**src/rtl/pipe_ctrl_pkg.sv**
```systemverilog
// Shared definitions for the pipeline-control slice.
//   state_t     : hazard controller FSM states (RUN, REDIRECT)
//   NOP_INSTR   : encoding loaded into IF/ID on a flush (addi x0, x0, 0)
//   XLEN_DEF    : default address/PC width
//   REG_ADDR_W_DEF : default register-index width
//   CNT_W_DEF   : default performance-counter width
package pipe_ctrl_pkg;

  typedef enum logic [0:0] {
    RUN      = 1'b0,
    REDIRECT = 1'b1
  } state_t;

  localparam logic [31:0] NOP_INSTR      = 32'h0000_0013;
  localparam int          XLEN_DEF       = 32;
  localparam int          REG_ADDR_W_DEF = 5;
  localparam int          CNT_W_DEF      = 32;

endpackage

```
**src/rtl/hazard_perf_cnt.sv**
```systemverilog
// Enable-driven performance counter that wraps modulo 2^W.
// Ports:
//   clk   : core clock
//   rst_n : synchronous active-low reset, clears the count
//   en    : count this cycle
//   cnt   : current count
module hazard_perf_cnt #(
  parameter int W = 32
) (
  input  logic         clk,
  input  logic         rst_n,
  input  logic         en,
  output logic [W-1:0] cnt
);

  always_ff @(posedge clk) begin
    if (!rst_n) begin
      cnt <= '0;
    end else if (en) begin
      // Natural overflow gives the wrap; no saturation.
      cnt <= cnt + {{(W-1){1'b0}}, 1'b1};
    end
  end

endmodule

```
**src/rtl/hazard_ctrl.sv**
```systemverilog
// Central pipeline-control block for the 5-stage core.
// Drives stall/flush for PC, IF/ID, ID/EX, EX/MEM and MEM/WB, detects
// load-use hazards, sequences taken-branch redirects to fetch and freezes
// the pipeline while data memory is busy. Keeps stall and redirect counters.
//
// Ports:
//   clk, rst_n            : clock, synchronous active-low reset
//   id_rs1/id_rs2         : source registers of the ID instruction
//   id_use_rs1/id_use_rs2 : ID instruction actually reads that source
//   ex_mem_read, ex_rd    : EX instruction is a load, and its destination
//   ex_branch_taken       : one-cycle pulse, EX branch resolved taken
//   ex_branch_target      : target for that branch
//   dmem_busy             : data memory not done this cycle (freeze)
//   redirect_ready        : fetch accepts the redirect this cycle
//   redirect_valid/pc     : redirect request and target to fetch
//   pc_stall .. mem_wb_flush : per-register stall/flush controls
//   stall_cnt             : cycles with pc_stall=1
//   redirect_cnt          : redirects accepted
//   state_dbg             : current FSM state (0=RUN, 1=REDIRECT)
//
// Redirect handshake: a redirect transfers on any cycle where
// redirect_valid and redirect_ready are both 1. Once redirect_valid rises
// it stays high, with redirect_pc stable, until that transfer happens
// (the only exception is reset). redirect_pc is 0 while redirect_valid=0.
module hazard_ctrl
  import pipe_ctrl_pkg::*;
#(
  parameter int XLEN       = XLEN_DEF,
  parameter int REG_ADDR_W = REG_ADDR_W_DEF,
  parameter int CNT_W      = CNT_W_DEF
) (
  input  logic                  clk,
  input  logic                  rst_n,
  input  logic [REG_ADDR_W-1:0] id_rs1,
  input  logic [REG_ADDR_W-1:0] id_rs2,
  input  logic                  id_use_rs1,
  input  logic                  id_use_rs2,
  input  logic                  ex_mem_read,
  input  logic [REG_ADDR_W-1:0] ex_rd,
  input  logic                  ex_branch_taken,
  input  logic [XLEN-1:0]       ex_branch_target,
  input  logic                  dmem_busy,
  input  logic                  redirect_ready,
  output logic                  redirect_valid,
  output logic [XLEN-1:0]       redirect_pc,
  output logic                  pc_stall,
  output logic                  if_id_stall,
  output logic                  if_id_flush,
  output logic                  id_ex_stall,
  output logic                  id_ex_flush,
  output logic                  ex_mem_stall,
  output logic                  mem_wb_flush,
  output logic [CNT_W-1:0]      stall_cnt,
  output logic [CNT_W-1:0]      redirect_cnt,
  output logic                  state_dbg
);

  state_t          state;
  logic [XLEN-1:0] pend_target;

  logic freeze;
  logic load_use;
  logic redirect_fire;

  assign freeze = dmem_busy;

  // A load into x0 never creates a real dependency.
  assign load_use = ex_mem_read && (ex_rd != '0) &&
                    ((id_use_rs1 && (id_rs1 == ex_rd)) ||
                     (id_use_rs2 && (id_rs2 == ex_rd)));

  assign redirect_fire = redirect_valid && redirect_ready;
  assign state_dbg     = state;

  // Control outputs. Priority: freeze > redirect > load-use.
  always_comb begin
    redirect_valid = 1'b0;
    redirect_pc    = '0;
    pc_stall       = 1'b0;
    if_id_stall    = 1'b0;
    if_id_flush    = 1'b0;
    id_ex_stall    = 1'b0;
    id_ex_flush    = 1'b0;
    ex_mem_stall   = 1'b0;
    mem_wb_flush   = 1'b0;

    if (freeze) begin
      // Hold everything upstream of MEM; MEM/WB gets a bubble so the
      // stalled memory op does not retire twice.
      pc_stall     = 1'b1;
      if_id_stall  = 1'b1;
      id_ex_stall  = 1'b1;
      ex_mem_stall = 1'b1;
      mem_wb_flush = 1'b1;
    end

    if (state == REDIRECT) begin
      // Keep presenting the pending redirect even while frozen; fetch
      // gives the redirect priority over pc_stall.
      redirect_valid = 1'b1;
      redirect_pc    = pend_target;
      if (!freeze) begin
        if_id_flush = 1'b1;
        id_ex_flush = 1'b1;
      end
    end else if (!freeze && ex_branch_taken) begin
      redirect_valid = 1'b1;
      redirect_pc    = ex_branch_target;
      if_id_flush    = 1'b1;
      id_ex_flush    = 1'b1;
    end else if (!freeze && load_use) begin
      // One bubble: the load moves to MEM next cycle so the hazard clears.
      pc_stall    = 1'b1;
      if_id_stall = 1'b1;
      id_ex_flush = 1'b1;
    end
  end

  always_ff @(posedge clk) begin
    if (!rst_n) begin
      state       <= RUN;
      pend_target <= '0;
    end else begin
      case (state)
        RUN: begin
          // A branch under freeze is not presented this cycle; park it.
          if (ex_branch_taken && (freeze || !redirect_ready)) begin
            pend_target <= ex_branch_target;
            state       <= REDIRECT;
          end
        end
        REDIRECT: begin
          if (redirect_ready) begin
            state <= RUN;
          end
        end
        default: state <= RUN;
      endcase
    end
  end

  hazard_perf_cnt #(.W(CNT_W)) u_stall_cnt (
    .clk   (clk),
    .rst_n (rst_n),
    .en    (pc_stall),
    .cnt   (stall_cnt)
  );

  hazard_perf_cnt #(.W(CNT_W)) u_redirect_cnt (
    .clk   (clk),
    .rst_n (rst_n),
    .en    (redirect_fire),
    .cnt   (redirect_cnt)
  );

endmodule

```
**config.mk**
```make
export PLATFORM = ihp-sg13g2
export DESIGN_NAME = hazard_ctrl
export DESIGN_NICKNAME = d
export VERILOG_FILES = /design/src/rtl/pipe_ctrl_pkg.sv /design/src/rtl/hazard_perf_cnt.sv /design/src/rtl/hazard_ctrl.sv
export SDC_FILE = /design/constraint.sdc
export NUM_CORES = 1
export LEC_CHECK = 0
export BUFFER_PORTS_ARGS = -buffer_cell sg13g2_buf_2
export CAP_MARGIN = 0
export CORE_ASPECT_RATIO = 0.9
export CORE_MARGIN = 35
export CORE_UTILIZATION = 58
export CTS_CLUSTER_DIAMETER = 200
export CTS_CLUSTER_SIZE = 6
export DETAILED_ROUTE_END_ITERATION = 7
export PLACE_DENSITY = 0.9
export SYNTH_ARGS = -nofsm -noshare
export SYNTH_HDL_FRONTEND = slang
export SYNTH_HIERARCHICAL = 1
export SYNTH_SLANG_ARGS = --single-unit
```
**constraint.sdc**
```tcl
create_clock -name clk -period 3.1 [get_ports clk]
set_input_delay 0.775 -clock clk [delete_from_list [all_inputs] [get_ports clk]]
set_output_delay 0.775 -clock clk [all_outputs]
set_load 0.03 [all_outputs]
```
==> key figures, run 1 <==
Floorplanning
  – Area of the core: 16,000 um2
  – # IOs: 160
  – Initial Util: 0.613
  – Tap cells: 0
  – # rows: 31
  – Die extent in x: 207 um
  – Die Area: 40,100 um2
  – Die height: 194 um

Logic synthesis
  – Cell Area, Synth: 9830 um2
  – FF+latch count, synth: 97
  – Count leader, synth: dfrbpq_1
  – Area contributors post-synth: dfrbpq_1 (48%), mux2_1 (10%), and2_1 (4.9%)
  – Share of the synthesized area in the top cell type: 0.483
  – Yosys top cell by area: dfrbpq_1
  – Unique masters post-synth: 29
  – Syn avg cell area: 16.9 um2
  – Post-Synthesis Cells: 582
  – Most common library cells after synthesis: dfrbpq_1 (97), nor2_1 (58), inv_1 (54), mux2_1 (54), and2_1 (53)
  – Main synth FF type: dfrbpq_1
  – Synth Warn #: 5
  – Register area share after synthesis: 0.483

Setup path
  – Startpoint Class: input port
  – Maximum single-stage delay on the critical path: 0.21 ns
  – Crit. End Element: primary output
  – Worst EP required: 2.32 ns
  – Worst path slowest cell: buf_1
  – Maximum fanout along the worst path: 8
  – Instance count on the critical path: 8
  – Crit path max-delay family: buffers and inverters
  – Setup CP Type: input port to primary output
  – WP buf/inv: 5
  – WP data arrival: 1.78 ns
  – Critical Path, Cell by Cell: buf_2 -> nand2b_1 -> nor2_1 -> buf_1 -> buf_1 -> a22oi_1 -> inv_1 -> buf_2
  – FF-to-FF path depth: 6

Placement
  – Final HPWL DP: 19,500 um
  – Inst Count DP: 843
  – Area after DPL: 11,900 um2
  – Pre-CTS WS: 0.395 ns
  – Routability cong.: 0.583
  – Port Buffers: 159

Routing
  – WL Metal4: 628 um
  – Average wire per standard cell: 27.0 um
  – Vias/cell: 5.65
  – Metal2 WL: 12,800 um
  – Post-route DRC: 0
  – Final wirelength: 23,600 um
  – DR iter-0 viols: 293
  – Metal3 WL: 10,200 um
  – Drt first pass iters: 4
  – Antenna viol nets, final: 0
  – Via count: 4,942

Clocking
  – CTS hold repair buffers: 0
  – Clk Latency, worst-skew pair: 0.33 ns
  – Post_cts resized: 0
  – Clock Path Buffers: 2
  – Root buffer cell: buf_4
  – Setup Fix Bufs, Post-CTS: 0
  – Total CTS buffers: 17
  – CTS tree: built
  – H-tree levels: 4
  – Clock Sinks: 97
  – Clk slew on worst S/H paths: 0.04 ns

Layout
  – Antenna Cells: 0
  – Layout Utilization: 0.773
  – Area grow syn2layout: 26.1%
  – Finished Cell Area: 12,400 um2
  – NumNets Final: 917
  – Share of layout cells above drive strength 1: 0.209
  – Fin cells: 875

Timing
  – Max-fanout violation count: 1
  – RSZ-0062 raised after global routing: false
  – Hold Violations, Final: 0
  – Final setup fails: 0
  – Final Skew: 0.00328 ns
  – Slew @ Worst Pin: 0.419 ns
  – Final worst path period need: 2.55 ns
  – Worst setup margin: 0.548 ns
  – Setup TNS: 0 ns
  – Fmax: 392 MHz
  – Final slew viol count: 0
  – Slew headroom: 0.833
  – Hold_ws: 0.352 ns
  – Final worst path period share: 0.823

Hold path
  – Hold Crit Class: register to register
  – Hold path depth: 2

Power
  – Peak VDD IR: 5.48 mV
  – Overall power: 2.69 mW
  – P per Cell Area: 217 nW/um2
  – Static Leakage: 307 nW

Global route
  – Vias in the first global route: 5,041
  – GRT Overall Usage: 0.0769
  – First-pass GRT wire length: 34,800 um
  – Pin count of the biggest net entering global routing: 17
  – GR Overflow Total: 0
  – Initial antenna violation count: 0

Outcome
  – Status: finished with violations
  – Violated checks: fanout limit

Flow run
  – Max capacitance violation total: 0
-- layout make-up --
type                    count  area (um2)
tie cells                  97         704
fillers                   664        3640
repair buffers            199        1730
inverters                  54         294
clock buffers              17         392
multi-input cells         396        4440
flip-flops and latches     97        4750
clock inverters            15        81.6
-- worst reg2reg max path: cells and delay by family (launching register included) --
family	cells	stage delay, ns
DFF	1	0.23
and+or+nand+nor	4	1.03
muxes	1	0.21
AOI/OAI and AO/OA	1	0.25
-- cell usage in the layout, fill, tap and decap left out, types with 4 or more instances in the layout --
cell type | netlist | layout
buf_2 | 7 | 159
dfrbpq_1 | 97 | 97
tiehi | 3 | 97
inv_1 | 54 | 69
nor2_1 | 58 | 58
mux2_1 | 54 | 54
and2_1 | 53 | 53
buf_1 | 20 | 40
a22oi_1 | 33 | 33
xor2_1 | 20 | 20
o21ai_1 | 20 | 20
nand2_1 | 20 | 20
nand4_1 | 18 | 18
a21oi_1 | 17 | 17
xnor2_1 | 16 | 16
buf_8 | 5 | 16
nor3_1 | 16 | 16
nand3_1 | 14 | 14
nor4_1 | 10 | 10
and3_1 | 10 | 10
and4_1 | 8 | 8
or3_1 | 7 | 7
nand3b_1 | 6 | 6
nand2b_1 | 5 | 5
and4_2 | 4 | 4
-- report_power, final --
group	switching, mW	internal, mW	total, mW
sequential	0.0128	1.73	1.74
combinational	0.134	0.0949	0.228
clock	0.322	0.404	0.726
total	0.468	2.23	2.69
-- logic make-up (layout without fill, tap and decap cells) --
| logic type | after synthesis | count (layout) | share of synthesized area |
|---|---|---|---|
| XOR/XNOR | 36 | 36 | 0.0532 |
| AND/OR/NAND/NOR | 235 | 235 | 0.226 |
| flip-flops | 97 | 97 | 0.483 |
| multiplexers | 54 | 54 | 0.0997 |
| AO/OA/AOI/OAI | 71 | 71 | 0.0720 |
| other | 3 | 97 | 0.00222 |
| buffers and inverters | 86 | 285 | 0.0631 |
-- final timing paths --
kind / slack, ns / to / from
hold / removal: 0.35 / u_redirect_cnt/cnt[19] / u_redirect_cnt/cnt[19]
setup reg to reg: 1.26 / u_stall_cnt/cnt[30] / state_dbg
hold reg to reg: 0.35 / u_redirect_cnt/cnt[19] / u_redirect_cnt/cnt[19]
setup / recovery: 0.55 / redirect_pc[13] / dmem_busy
-- metal layers --
layer   part of all wire  track usage  vias to the layer above
Metal3              0.43        0.120                      133
Metal1                 -            -                     2541
Metal4             0.027            0                        0
Metal5                 0            0                        -
Metal2              0.54        0.195                     2268
-- registers in the layout, summed over array words and instances, names as in the netlist --
register	flops
u_stall_cnt/cnt	32
state_dbg	1
u_redirect_cnt/cnt	32
pend_target	32
(Power assumes the default switching activity.)
==> run 2, diff against run 1 <==
- CORE_UTILIZATION: 58 -> 54
- PLACE_DENSITY: 0.9 -> 0.84
- clock period: 3.1 -> 2.7 ns (I/O delays scaled with it)
==> key figures, run 2 (synthesized netlist as in run 1, its figures left out) <==
Outcome
  – Status: finished with violations
  – Violated checks: fanout limit

Timing
  – Slew @ Worst Pin: 0.409 ns
  – Worst setup margin: 0.329 ns
  – Final Skew: 0.00457 ns
  – Final worst path period need: 2.37 ns
  – Final worst path period share: 0.878
  – Final slew viol count: 0
  – Hold Violations, Final: 0
  – Fmax: 422 MHz
  – Setup TNS: 0 ns
  – Final setup fails: 0
  – Max-fanout violation count: 1
  – Slew headroom: 0.837
  – RSZ-0062 raised after global routing: false

Routing
  – Metal3 WL: 10,300 um
  – Vias/cell: 5.70
  – Drt first pass iters: 4
  – WL Metal4: 851 um
  – Via count: 4,986
  – Average wire per standard cell: 28.3 um
  – Final wirelength: 24,700 um
  – DR iter-0 viols: 407
  – Antenna viol nets, final: 0
  – Post-route DRC: 0
  – Metal2 WL: 13,600 um

Floorplanning
  – # rows: 33
  – Die Area: 42,000 um2
  – Area of the core: 17,700 um2
  – Tap cells: 0
  – Die height: 198 um
  – Initial Util: 0.555
  – # IOs: 160
  – Die extent in x: 212 um

Global route
  – Pin count of the biggest net entering global routing: 17
  – Initial antenna violation count: 0
  – Vias in the first global route: 5,030
  – GR Overflow Total: 0
  – GRT Overall Usage: 0.0766
  – First-pass GRT wire length: 36,700 um

Power
  – Sequential share of power: 0.552
  – P per Cell Area: 285 nW/um2
  – Switching Fraction: 0.173
  – Static Leakage: 390 nW
  – Clock power frac: 0.375
  – Peak VDD IR: 13.2 mV
  – Sw power: 0.628 mW
  – P_int: 3.00 mW
  – Combinational share of power: 0.074

Layout
  – Area grow syn2layout: 29.6%
  – NumNets Final: 916
  – Layout filler cell count: 820
  – Finished Cell Area: 12,700 um2
  – Share of layout cells above drive strength 1: 0.211
  – Most frequent cells in the layout: buf_2 (160), dfrbpq_1 (97), tiehi (97)
  – Antenna Cells: 0
  – Commonest non-fill, non-tap cell in the layout: buf_2
  – Largest registers: pend_target: 32 flops, u_redirect_cnt/cnt: 32 flops, u_stall_cnt/cnt: 32 flops

Clocking
  – CTS hold repair buffers: 0
  – Clock Path Buffers: 2
  – Clk slew on worst S/H paths: 0.03 ns
  – H-tree levels: 4
  – Setup Fix Bufs, Post-CTS: 0
  – Clk Latency, worst-skew pair: 0.29 ns
  – Clock Sinks: 97
  – CTS tree: built
  – Post_cts resized: 0
  – Total CTS buffers: 17
  – Root buffer cell: buf_8

Setup path
  – WP data arrival: 1.70 ns
  – Startpoint Class: input port
  – Setup CP Type: input port to primary output
  – Worst EP required: 2.03 ns
  – Crit. End Element: primary output
  – Maximum fanout along the worst path: 5

Flow run
  – Max capacitance violation total: 0

Placement
  – Area after DPL: 11,900 um2
  – Routability cong.: 0.565
  – Port Buffers: 159
  – Final HPWL DP: 20,000 um
  – Pre-CTS WS: 0.163 ns

Hold path
  – Hold Crit Class: register to register
## run 2: layout make-up
class	instances	area, um2	share of cell area
Clock inverter	15	81.6	0.00641
Multi-Input combinational cell	396	4440	0.348
Timing Repair Buffer	198	1730	0.136
Clock buffer	17	749	0.0588
Inverter	54	294	0.0231
Tie cell	97	704	0.0552
Sequential cell	97	4750	0.373
## run 2: metal layers
metal   vias to the layer above  track usage  share of wire
Metal1                     2544            -              -
Metal4                        4     0.000825          0.034
Metal3                      143        0.115           0.42
Metal5                        -            0        0.00036
Metal2                     2295        0.199           0.55
## run 2: critical path, stage by stage
cell,delay (ns)
buf_2,0.07
xor2_1,0.11
nor4_1,0.20
a22oi_1,0.12
o21ai_1,0.19
buf_1,0.17
buf_2,0.15
## run 2: stage by stage
stage                     instances  utilization  hold slack, ns  total power, mW
after floorplan                 676            -           0.368             2.18
final                           874        0.719           0.348             3.63
after detailed placement        842        0.672           0.337             2.28
after global placement          842        0.672           0.327             2.27
after global routing            874        0.719           0.364             3.73
after CTS                       874        0.719           0.347             3.64
## run 2: path summary, 6_finish.rpt
| kind | start | to | slack (ns) | cells past startpoint |
|---|---|---|---|---|
| worst min register to register | u_stall_cnt/cnt[14] | u_stall_cnt/cnt[14] | 0.35 | 2 |
| worst max register to register | state_dbg | u_redirect_cnt/cnt[29] | 0.87 | 7 |
| worst min-delay path | u_stall_cnt/cnt[14] | u_stall_cnt/cnt[14] | 0.35 | 2 |
| worst max-delay path | ex_rd[0] | pc_stall | 0.33 | 7 |
## run 2: power by group through the flow
stage | clock [mW] | combinational (mW) | sequential, mW
after detailed placement | 0 | 0.262 | 2.02
after floorplan | 0 | 0.164 | 2.02
after global routing | 1.43 | 0.290 | 2.00
after global placement | 0 | 0.252 | 2.02
after CTS | 1.38 | 0.265 | 2.00
final | 1.36 | 0.267 | 2.00
==> run 3, diff against run 2 <==
- CORE_ASPECT_RATIO: 0.9 -> 1.4
- CORE_UTILIZATION: 54 -> 49
- PLACE_DENSITY: 0.84 -> 0.81
- clock period: 2.7 -> 2 ns (I/O delays scaled with it)
==> key figures, run 3 (synthesized netlist as in run 1, its figures left out) <==
Outcome
  – Status: finished with violations
  – Violated checks: fanout limit

Routing
  – Antenna viol nets, final: 0
  – DR iter-0 viols: 220
  – Vias/cell: 5.48
  – Drt first pass iters: 4
  – Via count: 4,895
  – Post-route DRC: 0
  – Final wirelength: 23,700 um
  – Average wire per standard cell: 26.5 um

Floorplanning
  – Die height: 238 um
  – Tap cells: 0
  – Die Area: 45,100 um2
  – Die extent in x: 190 um
  – # rows: 43
  – Area of the core: 19,400 um2
  – # IOs: 160
  – Initial Util: 0.506

Layout
  – Area grow syn2layout: 32.4%
  – Antenna Cells: 0
  – Commonest non-fill, non-tap cell in the layout: buf_2
  – Largest registers: pend_target: 32 flops, u_redirect_cnt/cnt: 32 flops, u_stall_cnt/cnt: 32 flops
  – Most frequent cells in the layout: buf_2 (166), dfrbpq_1 (97), tiehi (97)
  – NumNets Final: 935
  – Finished Cell Area: 13,000 um2
  – Share of layout cells above drive strength 1: 0.227
  – Layout Utilization: 0.670

Timing
  – Slew headroom: 0.829
  – Final worst path period need: 1.94 ns
  – Max-fanout violation count: 1
  – Final setup fails: 0
  – Fmax: 515 MHz
  – Final slew viol count: 0
  – Final Skew: 0.00669 ns
  – Final worst path period share: 0.972
  – Setup TNS: 0 ns
  – Hold_ws: 0.353 ns
  – Slew @ Worst Pin: 0.428 ns
  – Hold Violations, Final: 0

Setup path
  – Worst r2r dst: u_redirect_cnt/cnt[31]
  – Critical R2R Launch: state_dbg
  – Maximum fanout along the worst path: 4
  – Reg2Reg Setup Slack: 0.36 ns
  – Maximum single-stage delay on the critical path: 0.18 ns
  – Critical Path, Cell by Cell: buf_2 -> xor2_1 -> nor4_2 -> a22oi_1 -> o21ai_1 -> buf_2 -> buf_2
  – FF-to-FF path depth: 8
  – Startpoint Class: input port
  – Beginning of the critical path: ex_rd[4]
  – Crit. End Element: primary output
  – Worst path slowest cell: o21ai_1
  – WP data arrival: 1.44 ns
  – Critical path's most frequent cell: buf_2
  – Crit path to: if_id_stall
  – Worst EP required: 1.50 ns
  – Setup CP Type: input port to primary output

Global route
  – GRT Overall Usage: 0.0688
  – First-pass GRT wire length: 35,200 um
  – GR Overflow Total: 0
  – Initial antenna violation count: 0
  – Pin count of the biggest net entering global routing: 17
  – Vias in the first global route: 4,928

Power
  – Peak VDD IR: 4.85 mV
  – Overall power: 4.89 mW
  – P per Cell Area: 376 nW/um2
  – Static Leakage: 480 nW

Hold path
  – Hold path depth: 2
  – Hold Crit Class: register to register

Clocking
  – Clock Path Buffers: 2
  – Clk slew on worst S/H paths: 0.03 ns
  – CTS hold repair buffers: 0
  – Root buffer cell: buf_8
  – Clk Latency, worst-skew pair: 0.30 ns
  – CTS tree: built
  – Clock Sinks: 97
  – H-tree levels: 4
  – Total CTS buffers: 17

Placement
  – Final HPWL DP: 19,500 um
  – Port Buffers: 159
  – Area after DPL: 12,200 um2
  – Routability cong.: 0.571

Flow run
  – Max capacitance violation total: 0
[run 3: cell type report]
type	count	area (um2)
clock buffer	17	749
inverter	54	294
clock inverter	15	81.6
multi-input combinational	396	4520
sequential	97	4750
timing repair buffer	217	1910
fill	946	6420
tie	97	704
[run 3: layer usage]
layer | wire length, um | track usage
Metal2 | 13400 | 0.182
Metal5 | 0 | 0
Metal3 | 9890 | 0.102
Metal4 | 345 | 0
[run 3: worst min path at each step]
stage	slack [ns]	to	startpoint
finish	0.35	u_stall_cnt/cnt[14]	u_stall_cnt/cnt[13]
global route	0.37	u_stall_cnt/cnt[14]	u_stall_cnt/cnt[13]
CTS	0.35	u_stall_cnt/cnt[14]	u_stall_cnt/cnt[13]
detailed placement	0.34	u_stall_cnt/cnt[14]	u_stall_cnt/cnt[13]
global placement	0.33	u_redirect_cnt/cnt[17]	u_redirect_cnt/cnt[17]
floorplan	0.37	pend_target[0]	pend_target[0]
[run 3: what timing repair did]
action                     4_1_cts  5_1_grt
setup endpoints to repair        0        3
setup buffers                    0        1
gates resized for setup          0        2
[run 3: worst max-delay path, delay by kind of cell]
kind	cells	cell delay, ns
buffers and inverters	3	0.34
AO/OA/AOI/OAI	2	0.31
AND/OR/NAND/NOR	1	0.17
XOR/XNOR	1	0.12
[run 3: where the power goes]
part | internal, mW | total (mW) | switching (mW)
clock network | 1.22 | 1.83 | 0.606
logic | 0.154 | 0.362 | 0.207
registers | 2.68 | 2.70 | 0.0202
[run 3: metrics by stage]
stage	std cells	setup WS [ns]
CTS	892	0.0169
global placement	860	-0.0750
finish	893	0.0566
detailed placement	860	-0.202
floorplan	676	-0.328
global route	893	-0.0176
